`src/rtl/freqdiv_monitor_pkg.sv`:
```
// Shared types and constants for the divided-clock monitor.
// This package is imported by the monitor top and its test collateral.
package freqdiv_monitor_pkg;

  typedef enum logic [1:0] {
    IDLE = 2'd0,
    ARM  = 2'd1,
    MEAS = 2'd2
  } state_e;

  // The error code reported is the first cause seen after a clear.
  localparam logic [1:0] ERR_NONE   = 2'b00;
  localparam logic [1:0] ERR_PERIOD = 2'b01;
  localparam logic [1:0] ERR_DUTY   = 2'b10;
  localparam logic [1:0] ERR_STALL  = 2'b11;

endpackage

```
`src/rtl/freqdiv_sync_edge.sv`:
```
// Multi-flop synchronizer with a registered rising-edge detector.
// o_sync and o_rise are aligned, so o_rise marks the first cycle in which o_sync is high.
module freqdiv_sync_edge #(
  parameter int SYNC_STAGES = 2
) (
  input  logic i_clk,
  input  logic i_rst_n,
  input  logic i_async,
  output logic o_sync,
  output logic o_rise
);

  logic [SYNC_STAGES-1:0] r_sync;
  logic                   r_prev;
  logic                   r_rise;

  always_ff @(posedge i_clk or negedge i_rst_n) begin
    if (!i_rst_n) begin
      r_sync <= '0;
      r_prev <= 1'b0;
      r_rise <= 1'b0;
    end else begin
      r_sync <= {r_sync[SYNC_STAGES-2:0], i_async};
      r_prev <= r_sync[SYNC_STAGES-1];
      r_rise <= r_sync[SYNC_STAGES-1] & ~r_prev;
    end
  end

  assign o_sync = r_prev;
  assign o_rise = r_rise;

endmodule

```
`src/rtl/freqdiv_monitor.sv`:
```
// Measures period and high time of the divider output in system-clock cycles,
// checks them against the programmed divisor, and reports lock and sticky errors.
module freqdiv_monitor
  import freqdiv_monitor_pkg::*;
#(
  parameter int CNT_W       = 8,
  parameter int SYNC_STAGES = 2,
  parameter int TIMEOUT     = 64,
  parameter int LOCK_COUNT  = 4
) (
  input  logic             wb_clk_i,
  input  logic             wb_rst_n,
  input  logic             en_i,
  input  logic [3:0]       n_i,
  input  logic             clk_div_i,
  input  logic             err_clr_i,
  output logic [CNT_W-1:0] period_o,
  output logic [CNT_W-1:0] high_o,
  output logic             meas_valid_o,
  output logic             lock_o,
  output logic             err_o,
  output logic [1:0]       err_code_o
);

  localparam int                MW        = $clog2(LOCK_COUNT + 1);
  localparam logic [CNT_W-1:0]  CNT_MAX   = {CNT_W{1'b1}};
  localparam logic [CNT_W-1:0]  TIMEOUT_C = CNT_W'(TIMEOUT);
  localparam logic [MW-1:0]     LOCK_C    = MW'(LOCK_COUNT);
  localparam logic [CNT_W+1:0]  DUTY_TOL  = (CNT_W+2)'(1);

  state_e           r_state;
  logic [CNT_W-1:0] r_per_cnt;
  logic [CNT_W-1:0] r_hi_cnt;
  logic [CNT_W-1:0] r_period;
  logic [CNT_W-1:0] r_high;
  logic [MW-1:0]    r_match;
  logic [3:0]       r_n;
  logic             r_meas_valid;
  logic             r_lock;
  logic             r_err;
  logic [1:0]       r_err_code;

  logic             w_s;
  logic             w_rise;
  logic [CNT_W-1:0] w_per_inc;
  logic [CNT_W-1:0] w_hi_inc;
  logic [MW-1:0]    w_match_inc;
  logic [CNT_W+1:0] w_two_hi;
  logic [CNT_W+1:0] w_per_ext;
  logic [CNT_W+1:0] w_duty_diff;
  logic             w_period_ok;
  logic             w_good;
  logic             w_n_changed;
  logic             w_active;
  logic             w_meas;
  logic             w_stall;
  logic             w_err_new;
  logic [1:0]       w_err_code_new;

  freqdiv_sync_edge #(
    .SYNC_STAGES(SYNC_STAGES)
  ) u_sync (
    .i_clk   (wb_clk_i),
    .i_rst_n (wb_rst_n),
    .i_async (clk_div_i),
    .o_sync  (w_s),
    .o_rise  (w_rise)
  );

  assign w_per_inc   = (r_per_cnt == CNT_MAX) ? r_per_cnt : r_per_cnt + 1'b1;
  assign w_hi_inc    = (w_s && (r_hi_cnt != CNT_MAX)) ? r_hi_cnt + 1'b1 : r_hi_cnt;
  assign w_match_inc = (r_match == LOCK_C) ? r_match : r_match + 1'b1;

  // Duty check: twice the high time may differ from the period by at most one cycle.
  assign w_two_hi    = {1'b0, r_hi_cnt, 1'b0};
  assign w_per_ext   = {2'b00, r_per_cnt};
  assign w_duty_diff = (w_two_hi >= w_per_ext) ? (w_two_hi - w_per_ext) : (w_per_ext - w_two_hi);
  assign w_period_ok = (r_per_cnt == CNT_W'(n_i));
  assign w_good      = w_period_ok && (w_duty_diff <= DUTY_TOL);

  // A disable or divisor change overrides any measurement or stall in the same cycle.
  assign w_n_changed    = (r_state != IDLE) && (n_i != r_n);
  assign w_active       = en_i && !w_n_changed && (r_state != IDLE);
  assign w_meas         = w_active && (r_state == MEAS) && w_rise;
  assign w_stall        = w_active && !w_rise && (r_per_cnt >= TIMEOUT_C);
  assign w_err_new      = (w_meas && !w_good) || w_stall;
  assign w_err_code_new = w_stall ? ERR_STALL : (w_period_ok ? ERR_DUTY : ERR_PERIOD);

  always_ff @(posedge wb_clk_i or negedge wb_rst_n) begin
    if (!wb_rst_n) begin
      r_state      <= IDLE;
      r_per_cnt    <= '0;
      r_hi_cnt     <= '0;
      r_period     <= '0;
      r_high       <= '0;
      r_match      <= '0;
      r_n          <= '0;
      r_meas_valid <= 1'b0;
      r_lock       <= 1'b0;
    end else begin
      r_n          <= n_i;
      r_meas_valid <= 1'b0;
      if (!en_i || w_n_changed) begin
        r_state   <= en_i ? ARM : IDLE;
        r_per_cnt <= '0;
        r_hi_cnt  <= '0;
        r_match   <= '0;
        r_lock    <= 1'b0;
      end else begin
        case (r_state)
          IDLE: r_state <= ARM;
          ARM: begin
            if (w_rise) begin
              r_state   <= MEAS;
              r_per_cnt <= CNT_W'(1);
              r_hi_cnt  <= CNT_W'(1);
            end else if (w_stall) begin
              r_per_cnt <= '0;
              r_hi_cnt  <= '0;
              r_match   <= '0;
              r_lock    <= 1'b0;
            end else begin
              r_per_cnt <= w_per_inc;
            end
          end
          MEAS: begin
            if (w_rise) begin
              r_period     <= r_per_cnt;
              r_high       <= r_hi_cnt;
              r_meas_valid <= 1'b1;
              r_per_cnt    <= CNT_W'(1);
              r_hi_cnt     <= CNT_W'(w_s);
              if (w_good) begin
                r_match <= w_match_inc;
                r_lock  <= (w_match_inc == LOCK_C);
              end else begin
                r_match <= '0;
                r_lock  <= 1'b0;
              end
            end else if (w_stall) begin
              r_state   <= ARM;
              r_per_cnt <= '0;
              r_hi_cnt  <= '0;
              r_match   <= '0;
              r_lock    <= 1'b0;
            end else begin
              r_per_cnt <= w_per_inc;
              r_hi_cnt  <= w_hi_inc;
            end
          end
          default: r_state <= IDLE;
        endcase
      end
    end
  end

  // Only the first cause is kept; a new error beats a simultaneous clear.
  always_ff @(posedge wb_clk_i or negedge wb_rst_n) begin
    if (!wb_rst_n) begin
      r_err      <= 1'b0;
      r_err_code <= ERR_NONE;
    end else if (w_err_new) begin
      r_err <= 1'b1;
      if (!r_err || err_clr_i) begin
        r_err_code <= w_err_code_new;
      end
    end else if (err_clr_i) begin
      r_err      <= 1'b0;
      r_err_code <= ERR_NONE;
    end
  end

  assign period_o     = r_period;
  assign high_o       = r_high;
  assign meas_valid_o = r_meas_valid;
  assign lock_o       = r_lock;
  assign err_o        = r_err;
  assign err_code_o   = r_err_code;

endmodule

```
`config.mk`:
```
export PLATFORM = asap7
export DESIGN_NAME = freqdiv_monitor
export DESIGN_NICKNAME = d
export VERILOG_FILES = /design/src/rtl/freqdiv_monitor_pkg.sv /design/src/rtl/freqdiv_sync_edge.sv /design/src/rtl/freqdiv_monitor.sv
export SDC_FILE = /design/constraint.sdc
export NUM_CORES = 1
export LEC_CHECK = 0
export BUFFER_PORTS_ARGS = -buffer_cell BUFx2_ASAP7_75t_R
export CAP_MARGIN = 40
export CORE_AREA = 1 1 15.4 15.6
export CORNER = TC
export CTS_CLUSTER_SIZE = 14
export DETAILED_ROUTE_END_ITERATION = 8
export DIE_AREA = 0 0 16.4 16.6
export GPL_TIMING_DRIVEN = 0
export MAX_ROUTING_LAYER = M5
export RECOVER_POWER = 25
export SYNTH_ARGS = -nofsm -noshare
export SYNTH_HDL_FRONTEND = slang
export SYNTH_HIERARCHICAL = 1
export SYNTH_MINIMUM_KEEP_SIZE = 0
export SYNTH_SLANG_ARGS = --single-unit
```
`constraint.sdc`:
```
# times in ps, capacitances in fF
create_clock -name wb_clk_i -period 510 [get_ports wb_clk_i]
set_input_delay 127.5 -clock wb_clk_i [delete_from_list [all_inputs] [get_ports wb_clk_i]]
set_output_delay 127.5 -clock wb_clk_i [all_outputs]
set_load 0.5 [all_outputs]
```
# Word level (Yosys, flattened, before mapping)

Index checks and enable logic that the tools add are counted.

Bitwise operators: 3
Add/subtract/negate cells: 5
$lt $le $gt $ge: 3
Multiplexer cells: 42
Equality and inequality tests: 16
Reductions and logical operators: 30

Operators by type and width:

| cell                                                                                 | count |
|---|---|
| 8-bit 2-to-1 mux                                                                     | 11 |
| 2-bit 2-to-1 mux                                                                     | 9 |
| 3-bit 2-to-1 mux                                                                     | 6 |
| 8-bit by 1-bit adder with 8-bit output (second input constant)                       | 2 |
| 8-bit case mux with 2 select lines                                                   | 1 |
| 1-bit 2-to-1 mux                                                                     | 11 |
| 10-bit by 1-bit less-or-equal comparator with 1-bit output (second input constant)   | 1 |
| 1-bit logical AND                                                                    | 10 |
| 10-bit 2-to-1 mux                                                                    | 1 |
| 8-bit by 9-bit subtractor with 10-bit output                                         | 1 |
| 9-bit by 8-bit subtractor with 10-bit output                                         | 1 |
| 9-bit by 8-bit greater-or-equal comparator with 1-bit output                         | 1 |
| 3-bit AND reduction                                                                  | 3 |
| 8-bit by 4-bit equality test with 1-bit output                                       | 1 |
| 8-bit equality test (second input constant)                                          | 1 |
| 8-bit by 7-bit greater-or-equal comparator with 1-bit output (second input constant) | 1 |
| 8-bit != test (second input constant)                                                | 1 |
| 3-bit equality test (second input constant)                                          | 2 |
| 3-bit by 2-bit != test with 1-bit output (second input constant)                     | 2 |
| 3-bit != test (second input constant)                                                | 2 |
| 2-bit case mux with 3 select lines                                                   | 1 |
| 3-bit case mux with 2 select lines                                                   | 1 |
| 2-bit AND reduction                                                                  | 3 |
| 2-bit nonzero test                                                                   | 3 |
| 16 further kinds                                                                     | 23 |

Bits in registers: 50
Output and inout bits: 21

# Logic depth before layout (Yosys ltp)

Gate-level depths: netlist of the first run.

Word-level depth: 11
Gate-level depth with buffers: 12

# By module

Netlist of the first run, hierarchy kept.

Modules (own cells, without submodules):

| module            | instances | cells an instance | area an instance (um2) |
|---|---|---|---|
| freqdiv_monitor   | 1         | 369               | 48.566 |
| freqdiv_sync_edge | 1         | 10                | 1.925 |

# Least setup slack after synthesis of the first run

Ideal clock, no wire load.

Kind: input port to flip-flop
From: in n_i[2]
To: reg r_err_code[0] (netlist: err_code_o[0])
Cell stages on the path: 10
Path slack: 76.2 ps
Data arrival time: 411.7 ps
Library setup time: 22.1 ps
Cells stage by stage: XOR2x2 AND5x1 AND4x1 AND2x2 AND4x1 OA33x2 AND4x1 AO21x1 OAI21x1 NAND2x1

Word-level cells in the longest chain between the ends: 11
Elaborated cells on any way between the ends: 21

Ends and longest elaborated chain:

| element                                                                                  | line                   | RTL |
|---|---|---|
| start, declared                                                                          | freqdiv_monitor.sv:14  | `input logic [3:0] n_i,` |
| 4-bit != test                                                                            | freqdiv_monitor.sv:82  | `assign w_n_changed = (r_state != IDLE) && (n_i != r_n);` |
| 1-bit logical AND                                                                        | freqdiv_monitor.sv:82  |  |
| 1-bit zero test                                                                          | freqdiv_monitor.sv:83  | `assign w_active = en_i && !w_n_changed && (r_state != IDLE);` |
| 1-bit logical AND (2 in series)                                                          | freqdiv_monitor.sv:83  |  |
| 1-bit logical AND (2 in series)                                                          | freqdiv_monitor.sv:84  | `assign w_meas = w_active && (r_state == MEAS) && w_rise;` |
| 1-bit logical AND                                                                        | freqdiv_monitor.sv:86  | `assign w_err_new = (w_meas && !w_good) \|\| w_stall;` |
| 1-bit logical OR                                                                         | freqdiv_monitor.sv:86  |  |
| 2-bit by 1-bit != test with 1-bit output (no line) or 2-bit nonzero test (tied branches) | -                      |  |
| 2-bit AND reduction (no line)                                                            | -                      |  |
| end signal, assigned                                                                     | freqdiv_monitor.sv:165 | `r_err_code <= w_err_code_new;` |
| end, declared                                                                            | freqdiv_monitor.sv:41  | `logic [1:0] r_err_code;` |

Parallel ways exist; a longest one is shown, timed or not. The select of a mux whose other input is x is not followed.
A chain may end at the register's enable or synchronous reset.

# Worst setup path in the final report of the first run

From: reg r_per_cnt[2]
To: reg r_match[0]

Word-level cells in the longest chain between the ends: 8
Elaborated cells on any way between the ends: 15

Ends and longest elaborated chain:

| element                                                              | line                   | RTL |
|---|---|---|
| start, declared                                                      | freqdiv_monitor.sv:32  | `logic [CNT_W-1:0] r_per_cnt;` |
| start signal, assigned                                               | freqdiv_monitor.sv:123 | `r_per_cnt <= w_per_inc;` |
| start signal, assigned                                               | freqdiv_monitor.sv:147 | `r_per_cnt <= w_per_inc;` |
| 8-bit by 9-bit subtractor with 10-bit output (tied with other cells) | freqdiv_monitor.sv:77  | `assign w_duty_diff = (w_two_hi >= w_per_ext) ? (w_two_hi - w_per_ext) : (w_per_ext - w_two_hi);` |
| 10-bit 2-to-1 mux                                                    | freqdiv_monitor.sv:77  |  |
| 10-bit by 1-bit less-or-equal comparator with 1-bit output           | freqdiv_monitor.sv:79  | `assign w_good = w_period_ok && (w_duty_diff <= DUTY_TOL);` |
| 1-bit logical AND                                                    | freqdiv_monitor.sv:79  |  |
| 3-bit 2-to-1 mux                                                     | freqdiv_monitor.sv:133 | `if (w_good) begin` |
| 3-bit 2-to-1 mux                                                     | freqdiv_monitor.sv:127 | `if (w_rise) begin` |
| 3-bit case mux with 2 select lines *                                 | freqdiv_monitor.sv:110 | `case (r_state)` |
| 3-bit 2-to-1 mux *                                                   | freqdiv_monitor.sv:103 | `if (!en_i \|\| w_n_changed) begin` |
| end signal, assigned                                                 | freqdiv_monitor.sv:134 | `r_match <= w_match_inc;` |
| end, declared                                                        | freqdiv_monitor.sv:36  | `logic [MW-1:0] r_match;` |

Mark *: on every way between the ends. The rest lies on a longest branch, timed or not. The select of a mux whose other input is x is not followed.

==> results of run 1 <==
-- metal layers --
metal | vias up | GRT usage (%) | part of all wire [%]
M1 | 1393 | - | -
M2 | 2015 | 11.0 | 43
M3 | 180 | 8.89 | 48
M4 | 22 | 1.43 | 7.6
M5 | 0 | 0.546 | 0.90
M6 | 0 | - | 0
M7 | - | - | 0
-- cells by family after synthesis --
| kind of cell | share of synthesized area [%] |
|---|---|
| buffers and inverters | 8.46 |
| and+or+nand+nor | 23.9 |
| xor gates and xnor gates | 6.38 |
| adders and majority gates | 1.44 |
| other | 0.173 |
| DFF | 37.5 |
| AOI/OAI and AO/OA | 22.1 |
-- registers in the layout, indices dropped and copies added (netlist names), 2 cells and up --
signal and count:
u_sync/r_sync 2, err_code_o 2, r_hi_cnt 8, high_o 8, r_match 3, r_per_cnt 8
r_state 2, period_o 8, r_n 4
-- layout by cell type (no fill, tap or decap), types with 2 or more instances in the layout --
master	n
XNOR2x2	9
AO21x2	3
INVx4	3
AO21x1	19
OA31x2	2
OR3x1	16
AOI211x1	3
AOI21x1	3
NOR2x1	14
BUFx6f	4
NAND2x1	38
AND5x1	2
OA211x2	8
AO221x1	3
OR2x2	7
MAJx2	4
BUFx2	43
AND3x1	22
AND4x1	11
OR4x1	3
AND2x2	16
OAI21x1	12
DFFASRHQNx1	50
OA21x2	33
INVx2	2
AO32x1	4
XOR2x2	10
BUFx3	5
INVx1	46
TIEHIx1	50
BUFx4	5
-- critical path: stages, from the launching register on --
cell and delay (ps):
DFFASRHQNx1 71, BUFx3 35, XNOR2x2 44, AND2x2 22, AO221x1 42, NAND2x1 42, AO32x1 31, AND3x1 29
AND5x1 38, AND3x2 37, OA211x2 30, AO21x2 17
-- metrics by stage --
stage	total power [W]	util (%)	std cells
2_1_floorplan	0.000120	-	427
3_3_place_gp	0.000131	28.1	562
3_5_place_dp	0.000131	28.1	562
4_1_cts	0.000191	28.5	570
5_1_grt	0.000197	28.5	570
6_report	0.000188	28.5	570
-- path summary, 6_finish.rpt --
check,startpoint,endpoint,slack (ps),cells past startpoint
max,r_per_cnt[2],r_match[0],53,11
min,u_sync/r_sync[0],u_sync/r_sync[1],45,1
max reg2reg,r_per_cnt[2],r_match[0],53,11
min reg2reg,u_sync/r_sync[0],u_sync/r_sync[1],45,1
max in group asynchronous,wb_rst_n,u_sync/o_sync,359,1
min in group asynchronous,wb_rst_n,high_o[1],108,1
-- power by group through the flow --
stage / Sequential (W) / Combinational [W] / Clock [W]
2_1_floorplan: 0.0000792 / 0.0000413 / 0
5_1_grt: 0.0000771 / 0.0000548 / 0.0000651
4_1_cts: 0.0000770 / 0.0000520 / 0.0000619
3_5_place_dp: 0.0000794 / 0.0000518 / 0
3_3_place_gp: 0.0000793 / 0.0000513 / 0
6_report: 0.0000769 / 0.0000520 / 0.0000592
-- area by class of cell --
type / count / area, um2 / share of cell area, %
inverter: 50 / 2.30 / 3.94
clock buffer: 6 / 0.583 / 0.997
multi-input combinational: 255 / 27.1 / 46.4
tie: 50 / 2.19 / 3.74
timing repair buffer: 29 / 2.11 / 3.62
clock inverter: 2 / 0.160 / 0.274
tap: 106 / 3.09 / 5.29
sequential: 50 / 19.0 / 32.4
buffer: 22 / 1.97 / 3.37
==> flow_summary_export.csv, run 1 <==
group,metric,value,unit
run_status,outcome,"finished, final reports clean",
setup_path,worstSetupPathType,"flip-flop to flip-flop",
floorplanning,initial_utilization,24.6,%
route,ant_nets,0,
place,hpwlAfterDp,775,um
global_route,track_usage,5.83,%
route,vias_per_cell,6.33,
sta,min_period,457,ps
finish,antenna-diode-count,0,
power_and_ir_drop,internal_power,0.000121,W
sta,fmax,2190,MHz
global_route,grt_max_degree,51,
synth,post-synth-top-count-cell,"DFFASRHQNx1",
sta,slew_viol_final,0,
power_and_ir_drop,seq_power_share,40.9,%
finish,fin_area,58.5,um2
sta,tns,0,ps
clock_network,cts_root_buf,"BUFx4",
route,wl_m2,427,um
floorplanning,io_pins,30,
power_and_ir_drop,power.density,3220,nW/um2
sta,whs,45.3,ps
setup_path,worst_setup_path_end_kind,"flip-flop",
sta,maxSlewHeadroom,31.5,%
clock_network,cts_setup_buffers,0,
clock_network,clkLatencyLatePin,59,ps
sta,rsz0062_at_grt,"false",
sta,worst_slew_pin_slew,219,ps
synth,synth_cells,379,
sta,timing.final.ws_setup,52.9,ps
clock_network,cts_hold_buf,0,
clock_network,cts_resized,0,
clock_network,cts_made_buffers,5,
setup_path,worstPathRequired,553,ps
place,io_buffers,29,
sta,finalHoldViolCount,0,
synth,synthArstFlopShare,100,%
route,route.m4.wl,76,um
synth,yosys.cell_types.count,43,
synth,yosysTopAreaCellShare,37.5,%
power_and_ir_drop,p_leak,47.8,nW
finish,nets,473,
route,firstDrtPassIters,4,
finish,syn_to_final_growth,15.8,%
clock_network,clk_path_buf_depth,2,
synth,syn_area_per_cell,0.133,um2
sta,setup_viol,0,
floorplanning,die_x,16.4,um
synth,yosysWarnings,33,
place,dpl_worst_slack,31.6,ps
global_route,grt_pass1_wl,1.60,mm
min_path,hold_path.class,"flip-flop to flip-flop",
floorplanning,coreArea,206,um2
route,wl_m3,482,um
synth,synth_area,50.5,um2
flow_run,cap_violations,0,
global_route,grt_pass1_vias,3305,
power_and_ir_drop,power.switching,0.0000670,W
route,drt_iter0_markers,69,
synth,synth_area_leader_cell,"DFFASRHQNx1",
finish,drive_gt1_share,34.9,%
synth,synth_ff_type,"DFFASRHQNx1",
clock_network,cts_max_level,2,
clock_network,path_clk_slew,28,ps
route,num_vias,3610,
power_and_ir_drop,p_comb_share,27.6,%
setup_path,arrival,500,ps
place,gp_congestion,0.575,
floorplanning,die_area,272,um2
synth,synth.area.top_cells,"DFFASRHQNx1, OA21x2, NAND2x1",
route,wire_per_inst,1.75,um
power_and_ir_drop,peakVddDrop,1.27,mV
power_and_ir_drop,netSwitchingFraction,35.6,%
clock_network,cts_tree,"done",
synth,ys_seq_area_share,37.5,%
synth,synth_common_cells,"DFFASRHQNx1, INVx1, NAND2x1",
floorplanning,dieHeight,16.6,um
sta,fin_crit_sh,89.6,%
setup_path,path_max_fanout,8,
sta,fin_skew,3.95,ps
global_route,overflow,0,
route,wl,996,um
clock_network,cts_sinks,50,
setup_path,cp-start-kind,"flip-flop",
place,dpl_cell_area,57.8,um2
floorplanning,rows,53,
route,drc,0,
power_and_ir_drop,p_clk_share,31.5,%
synth,ys_ff_latch,50,
finish,fillers,953,
Power figures use the tool's default switching activity.
==> run 2, diff against run 1 <==
--- a/config.mk
+++ b/config.mk
@@ -15,5 +15,5 @@
 export GPL_TIMING_DRIVEN = 0
 export MAX_ROUTING_LAYER = M5
-export RECOVER_POWER = 25
+export RECOVER_POWER = 100
 export SYNTH_ARGS = -nofsm -noshare
 export SYNTH_HDL_FRONTEND = slang
==> constraint.sdc (replaced) <==
# times in ps, capacitances in fF
create_clock -name wb_clk_i -period 510 [get_ports wb_clk_i]
set_input_delay 25.5 -clock wb_clk_i [delete_from_list [all_inputs] [get_ports wb_clk_i]]
set_output_delay 25.5 -clock wb_clk_i [all_outputs]
set_load 0.5 [all_outputs]
==> flow_summary_export.csv, run 2 (synthesis results as in run 1) <==
group,metric,value,unit
setup_path,r2r_cells,11,
min_path,hold_start,"n_i[3]",
setup_path,slowest_stage,"DFFASRHQNx1",
power_and_ir_drop,p_leak,48.7,nW
setup_path,worstSetupPathType,"flip-flop to flip-flop",
global_route,track_usage,5.88,%
floorplanning,die_x,16.4,um
floorplanning,coreArea,206,um2
route,wl,1.00,mm
clock_network,cts_made_buffers,5,
setup_path,worstPathRequired,553,ps
setup_path,critPathTopFamily,"simple AND/OR/NAND/NOR gates",
place,io_buffers,29,
min_path,hold_end,"r_n[3]",
setup_path,path_max_fanout,9,
setup_path,worstReg2RegStart,"r_per_cnt[2]",
finish,antenna-diode-count,0,
setup_path,arrival,510,ps
clock_network,clkLatencyLatePin,59,ps
route,ant_nets,0,
route,drc,0,
setup_path,r2r_end,"r_match[0]",
floorplanning,rows,53,
global_route,grt_pass1_wl,1.62,mm
finish,multiInputGateArea,27.0,um2
clock_network,cts_tree,"done",
route,drt_iter0_markers,90,
sta,fin_skew,3.79,ps
sta,setup_viol,0,
setup_path,cp_cell_sequence,"BUFx2 > XNOR2x2 > AND2x2 > AO221x1 > AND2x2 > OR3x1 > AO32x1 > XNOR2x1 > AND3x1 > OA211x2 > AO21x2",
sta,maxSlewHeadroom,31.4,%
place,gp_congestion,0.575,
sta,tns,0,ps
sta,rsz0062_at_grt,"false",
finish,fillers,957,
route,vias_per_cell,6.30,
sta,slew_viol_final,0,
finish,drive_gt1_share,36.9,%
sta,finalHoldViolCount,0,
sta,fin_crit_sh,91.6,%
floorplanning,die_area,272,um2
finish,syn_to_final_growth,18.0,%
setup_path,cp_common_cell,"AND2x2",
route,num_vias,3689,
power_and_ir_drop,power.density,3190,nW/um2
clock_network,cts_max_level,2,
run_status,outcome,"finished, final reports clean",
finish,nets,489,
setup_path,path_buf_inv,1,
flow_run,cap_violations,0,
finish,fin_area,59.6,um2
sta,worst_slew_pin_slew,220,ps
route,wire_per_inst,1.71,um
clock_network,cts_root_buf,"BUFx4",
floorplanning,io_pins,30,
min_path,holdPathStages,3,
sta,min_period,467,ps
setup_path,worst_setup_path_end_kind,"flip-flop",
clock_network,path_clk_slew,28,ps
global_route,overflow,0,
power_and_ir_drop,design_power_total,0.000190,W
min_path,hold_path.class,"input pin to flip-flop",
finish,fin_util,29.0,%
setup_path,regToRegSetupSlack,43,ps
route,firstDrtPassIters,2,
finish,seq_area,19.0,um2
place,hpwlAfterDp,775,um
clock_network,cts_sinks,50,
floorplanning,dieHeight,16.6,um
global_route,grt_max_degree,51,
setup_path,cp-start-kind,"flip-flop",
sta,fmax,2140,MHz
place,dpl_cell_area,57.8,um2
finish,layout_commonest_cell,"BUFx2",
finish,most-common-layout-cells,"BUFx2, DFFASRHQNx1, TIEHIx1, INVx1, NAND2x1",
setup_path,max_stage_delay,71,ps
clock_network,clk_path_buf_depth,2,
global_route,grt_pass1_vias,3363,
power_and_ir_drop,peakVddDrop,1.26,mV
floorplanning,initial_utilization,24.6,%
==> run 2: changes by cell type in the layout (fill, tap and decap cells not counted) <==
cell,change
AND2x2,+1
AND2x4,-1
AND3x1,+1
AND3x2,-1
BUFx2,+17
BUFx3,-1
==> run 2: worst max-delay path by stage <==
stage,start,endpoint,depth (start not counted)
final,r_per_cnt[2],r_match[0],11
after global routing,r_per_cnt[1],r_match[0],12
after CTS,r_per_cnt[2],r_match[0],11
after detailed placement,r_per_cnt[2],r_match[0],11
after global placement,r_per_cnt[1],r_match[0],12
after floorplan,r_per_cnt[2],r_match[0],11
==> run 2: worst register-to-register path, stage by stage (launching register included) <==
cell and delay (ps):
DFFASRHQNx1 71, BUFx2 42, XNOR2x2 47, AND2x2 23, AO221x1 40, AND2x2 42, OR3x1 33, AO32x1 35
XNOR2x1 25, AND3x1 45, OA211x2 34, AO21x2 17
==> run 2: through the flow <==
stage	hold slack, ps	instances	worst slack, ps
6_report	3.65	586	43.0
5_1_grt	0.811	586	33.0
4_1_cts	1.61	585	57.2
3_5_place_dp	31.0	562	60.8
3_3_place_gp	31.0	562	67.2
2_1_floorplan	4.34	427	92.2
==> run 2: power by group <==
group	switching, W	internal [W]
clock network	0.0000376	0.0000216
registers	0.00000163	0.0000753
logic	0.0000280	0.0000256
==> run 2: layer usage <==
metal	up-vias	track usage, %	wire, um
M3	171	9.00	489
M6	0	-	0
M2	2076	11.0	431
M7	-	-	0
M5	0	0.546	8
M4	17	1.45	73
M1	1425	-	-
==> run 2: layout make-up <==
class / count / area share [%]
repair buffers: 45 / 5.51
tie cells: 50 / 3.67
flip-flops and latches: 50 / 31.8
clock buffers: 6 / 0.979
inverters: 50 / 3.87
plain buffers: 22 / 3.28
well taps: 106 / 5.19
clock inverters: 2 / 0.269
multi-input cells: 255 / 45.4
==> run 2: timing repair <==
item,4_1_cts,5_1_grt
hold buffers,15,1
setup buffers,0,0
resized for setup,0,0
hold endpoints to repair,8,1
==> run 3, diff against run 2 <==
CORE_AREA = 1 1 15.3 15.5   (was 1 1 15.4 15.6)
DIE_AREA = 0 0 16.3 16.5   (was 0 0 16.4 16.6)
SYNTH_HIERARCHICAL = not set   (was 1)
SYNTH_MINIMUM_KEEP_SIZE = not set   (was 0)
clock period = 500 ps   (was 510 ps; I/O delays follow)
==> flow_summary_export.csv, run 3 <==
group,metric,value,unit
run_status,outcome,"finished, final reports clean",
clock_network,clkLatencyLatePin,61,ps
synth,yosysTopAreaCellShare,37.7,%
floorplanning,initial_utilization,24.6,%
route,num_vias,3777,
sta,rsz0062_at_grt,"false",
power_and_ir_drop,seq_power_share,40.7,%
power_and_ir_drop,internal_power,0.000127,W
sta,tns,0,ps
global_route,grt_max_degree,51,
synth,ys_seq_area_share,37.7,%
global_route,grt_pass1_wl,1.67,mm
power_and_ir_drop,power.switching,0.0000651,W
sta,maxSlewHeadroom,26.8,%
finish,nets,490,
synth,syn_area_per_cell,0.134,um2
synth,post-synth-top-count-cell,"DFFASRHQNx1",
setup_path,worstPathRequired,557,ps
setup_path,arrival,530,ps
finish,fin_cells,586,
route,wl_m3,518,um
sta,fmax,2110,MHz
power_and_ir_drop,peakVddDrop,1.04,mV
setup_path,worstSetupPathType,"flip-flop to flip-flop",
synth,synthArstFlopShare,100,%
clock_network,cts_made_buffers,5,
synth,ys_ff_latch,50,
min_path,hold_path.class,"input pin to asynchronous set/reset pin",
setup_path,path_max_fanout,10,
clock_network,cts_resized,0,
synth,synth-xor-area-share,5.14,%
floorplanning,io_pins,30,
finish,antenna-diode-count,0,
flow_run,cap_violations,0,
route,ant_nets,0,
synth,yosys.area_share.adder,1.71,%
sta,worst_slew_pin_slew,234,ps
synth,synth_common_cells,"DFFASRHQNx1, INVx1, AO21x1",
global_route,grt_pass1_vias,3392,
route,wl_m2,431,um
route,drc,0,
place,hpwlAfterDp,801,um
finish,layout_commonest_cell,"BUFx2",
clock_network,path_clk_slew,27,ps
setup_path,worstReg2RegStart,"r_per_cnt[1]",
clock_network,cts_sinks,50,
clock_network,cts_max_level,2,
route,route.m4.wl,77,um
floorplanning,rows,53,
global_route,overflow,0,
synth,synth_ff_type,"DFFASRHQNx1",
finish,syn_to_final_growth,19.0,%
route,drt_iter0_markers,116,
sta,fin_skew,3.51,ps
synth,yosys.cell_types.count,43,
floorplanning,die_x,16.3,um
clock_network,clk_path_buf_depth,2,
sta,finalHoldViolCount,0,
setup_path,r2r_cells,13,
floorplanning,coreArea,204,um2
synth,synth_compound_area_share,26.2,%
route,firstDrtPassIters,4,
setup_path,regToRegSetupSlack,27,ps
sta,fin_crit_sh,94.7,%
synth,synth_area_leader_cell,"DFFASRHQNx1",
power_and_ir_drop,power.density,3210,nW/um2
place,io_buffers,29,
power_and_ir_drop,p_comb_share,25.9,%
place,gp_congestion,0.601,
setup_path,worst_setup_path_end_kind,"flip-flop",
clock_network,cts_root_buf,"BUFx4",
sta,min_period,473,ps
floorplanning,dieHeight,16.5,um
power_and_ir_drop,netSwitchingFraction,33.9,%
synth,yosysWarnings,1,
route,vias_per_cell,6.45,
synth,synth_area,50.2,um2
place,dp_cells,559,
floorplanning,die_area,269,um2
setup_path,r2r_end,"r_match[1]",
synth,synth_cells,375,
clock_network,cts_tree,"done",
sta,slew_viol_final,0,
finish,drive_gt1_share,37.3,%
global_route,track_usage,6.32,%
synth,synth_simple_gate_area_share,21.7,%
power_and_ir_drop,p_clk_share,33.4,%
route,wl,1.05,mm
route,wire_per_inst,1.79,um
finish,most-common-layout-cells,"BUFx2, DFFASRHQNx1, TIEHIx1, INVx1, AO21x1",
sta,setup_viol,0,
synth,synth_comb_area_leader,"compound AO/OA/AOI/OAI gates",
setup_path,cp-start-kind,"flip-flop",
power_and_ir_drop,p_leak,49.2,nW
synth,synth.area.top_cells,"DFFASRHQNx1, AO21x1, OA21x2",
[run 3: cells by family (layout without fill, tap and decap cells)]
family | Yosys count | in the layout
flops | 50 | 50
other cells | 1 | 50
simple gates | 118 | 118
buf+inv | 67 | 123
xor+xnor | 16 | 16
fa+ha+maj | 6 | 6
compound gates | 117 | 117
[run 3: power by group through the flow]
stage	Combinational (W)	Sequential (W)	Clock, W
floorplan	0.0000368	0.0000804	0
global placement	0.0000468	0.0000807	0
detailed placement	0.0000471	0.0000807	0
CTS	0.0000491	0.0000783	0.0000663
global route	0.0000526	0.0000783	0.0000697
finish	0.0000498	0.0000781	0.0000641
[run 3: cell type report]
class | instances | area, um2
fillers | 925 | 144
clock inverters | 1 | 0.0729
flip-flops and latches | 50 | 19.0
multi-input cells | 257 | 27.5
plain buffers | 18 | 1.47
well taps | 106 | 3.09
inverters | 49 | 2.25
tie cells | 50 | 2.19
repair buffers | 49 | 3.59
clock buffers | 6 | 0.685
[run 3: critical path: stages (launching register included)]
cell and delay [ps]:
DFFASRHQNx1 65, BUFx2 41, NAND2x1 20, FAx1 23, INVx1 25, MAJx2 35, AO221x1 28, OA211x2 35
OR4x1 38, OA21x2 21, XNOR2x1 26, OA211x2 41, OA211x2 38, OA211x2 32
[run 3: per-stage QoR]
step,hold slack (ps),power [W],instance area (um2),setup WS [ps],util [%]
after floorplan,3.84,0.000117,52.4,43.0,-
after global placement,30.8,0.000127,57.6,15.6,28.2
after detailed placement,30.7,0.000128,57.6,15.4,28.2
after CTS,0.0231,0.000194,59.4,12.2,29.1
after global routing,7.04,0.000201,59.8,9.60,29.3
final,2.18,0.000192,59.8,26.6,29.3
[run 3: worst max path at each step]
stage,to,depth (start not counted),start
after floorplan,r_match[1],13,r_hi_cnt[0]
after global placement,r_match[1],13,r_hi_cnt[0]
after detailed placement,r_match[1],13,r_hi_cnt[0]
after CTS,r_match[1],13,r_hi_cnt[0]
after global routing,r_match[1],13,r_per_cnt[1]
final,r_match[1],13,r_per_cnt[1]
[run 3: timing repair]
item | 4_1_cts | 5_1_grt
endpoints found under the setup margin | 0 | 1
hold buffers | 14 | 4
hold endpoints to repair | 9 | 4
setup buffers | 0 | 2
[run 3: layer usage]
layer / up-vias / share of wire (%) / track usage [%]
M1: 1449 / - / -
M2: 2124 / 41 / 11.2
M3: 180 / 49 / 9.83
M4: 24 / 7.3 / 1.64
M5: 0 / 2.2 / 0.954
M6: 0 / 0 / -
M7: - / 0 / -
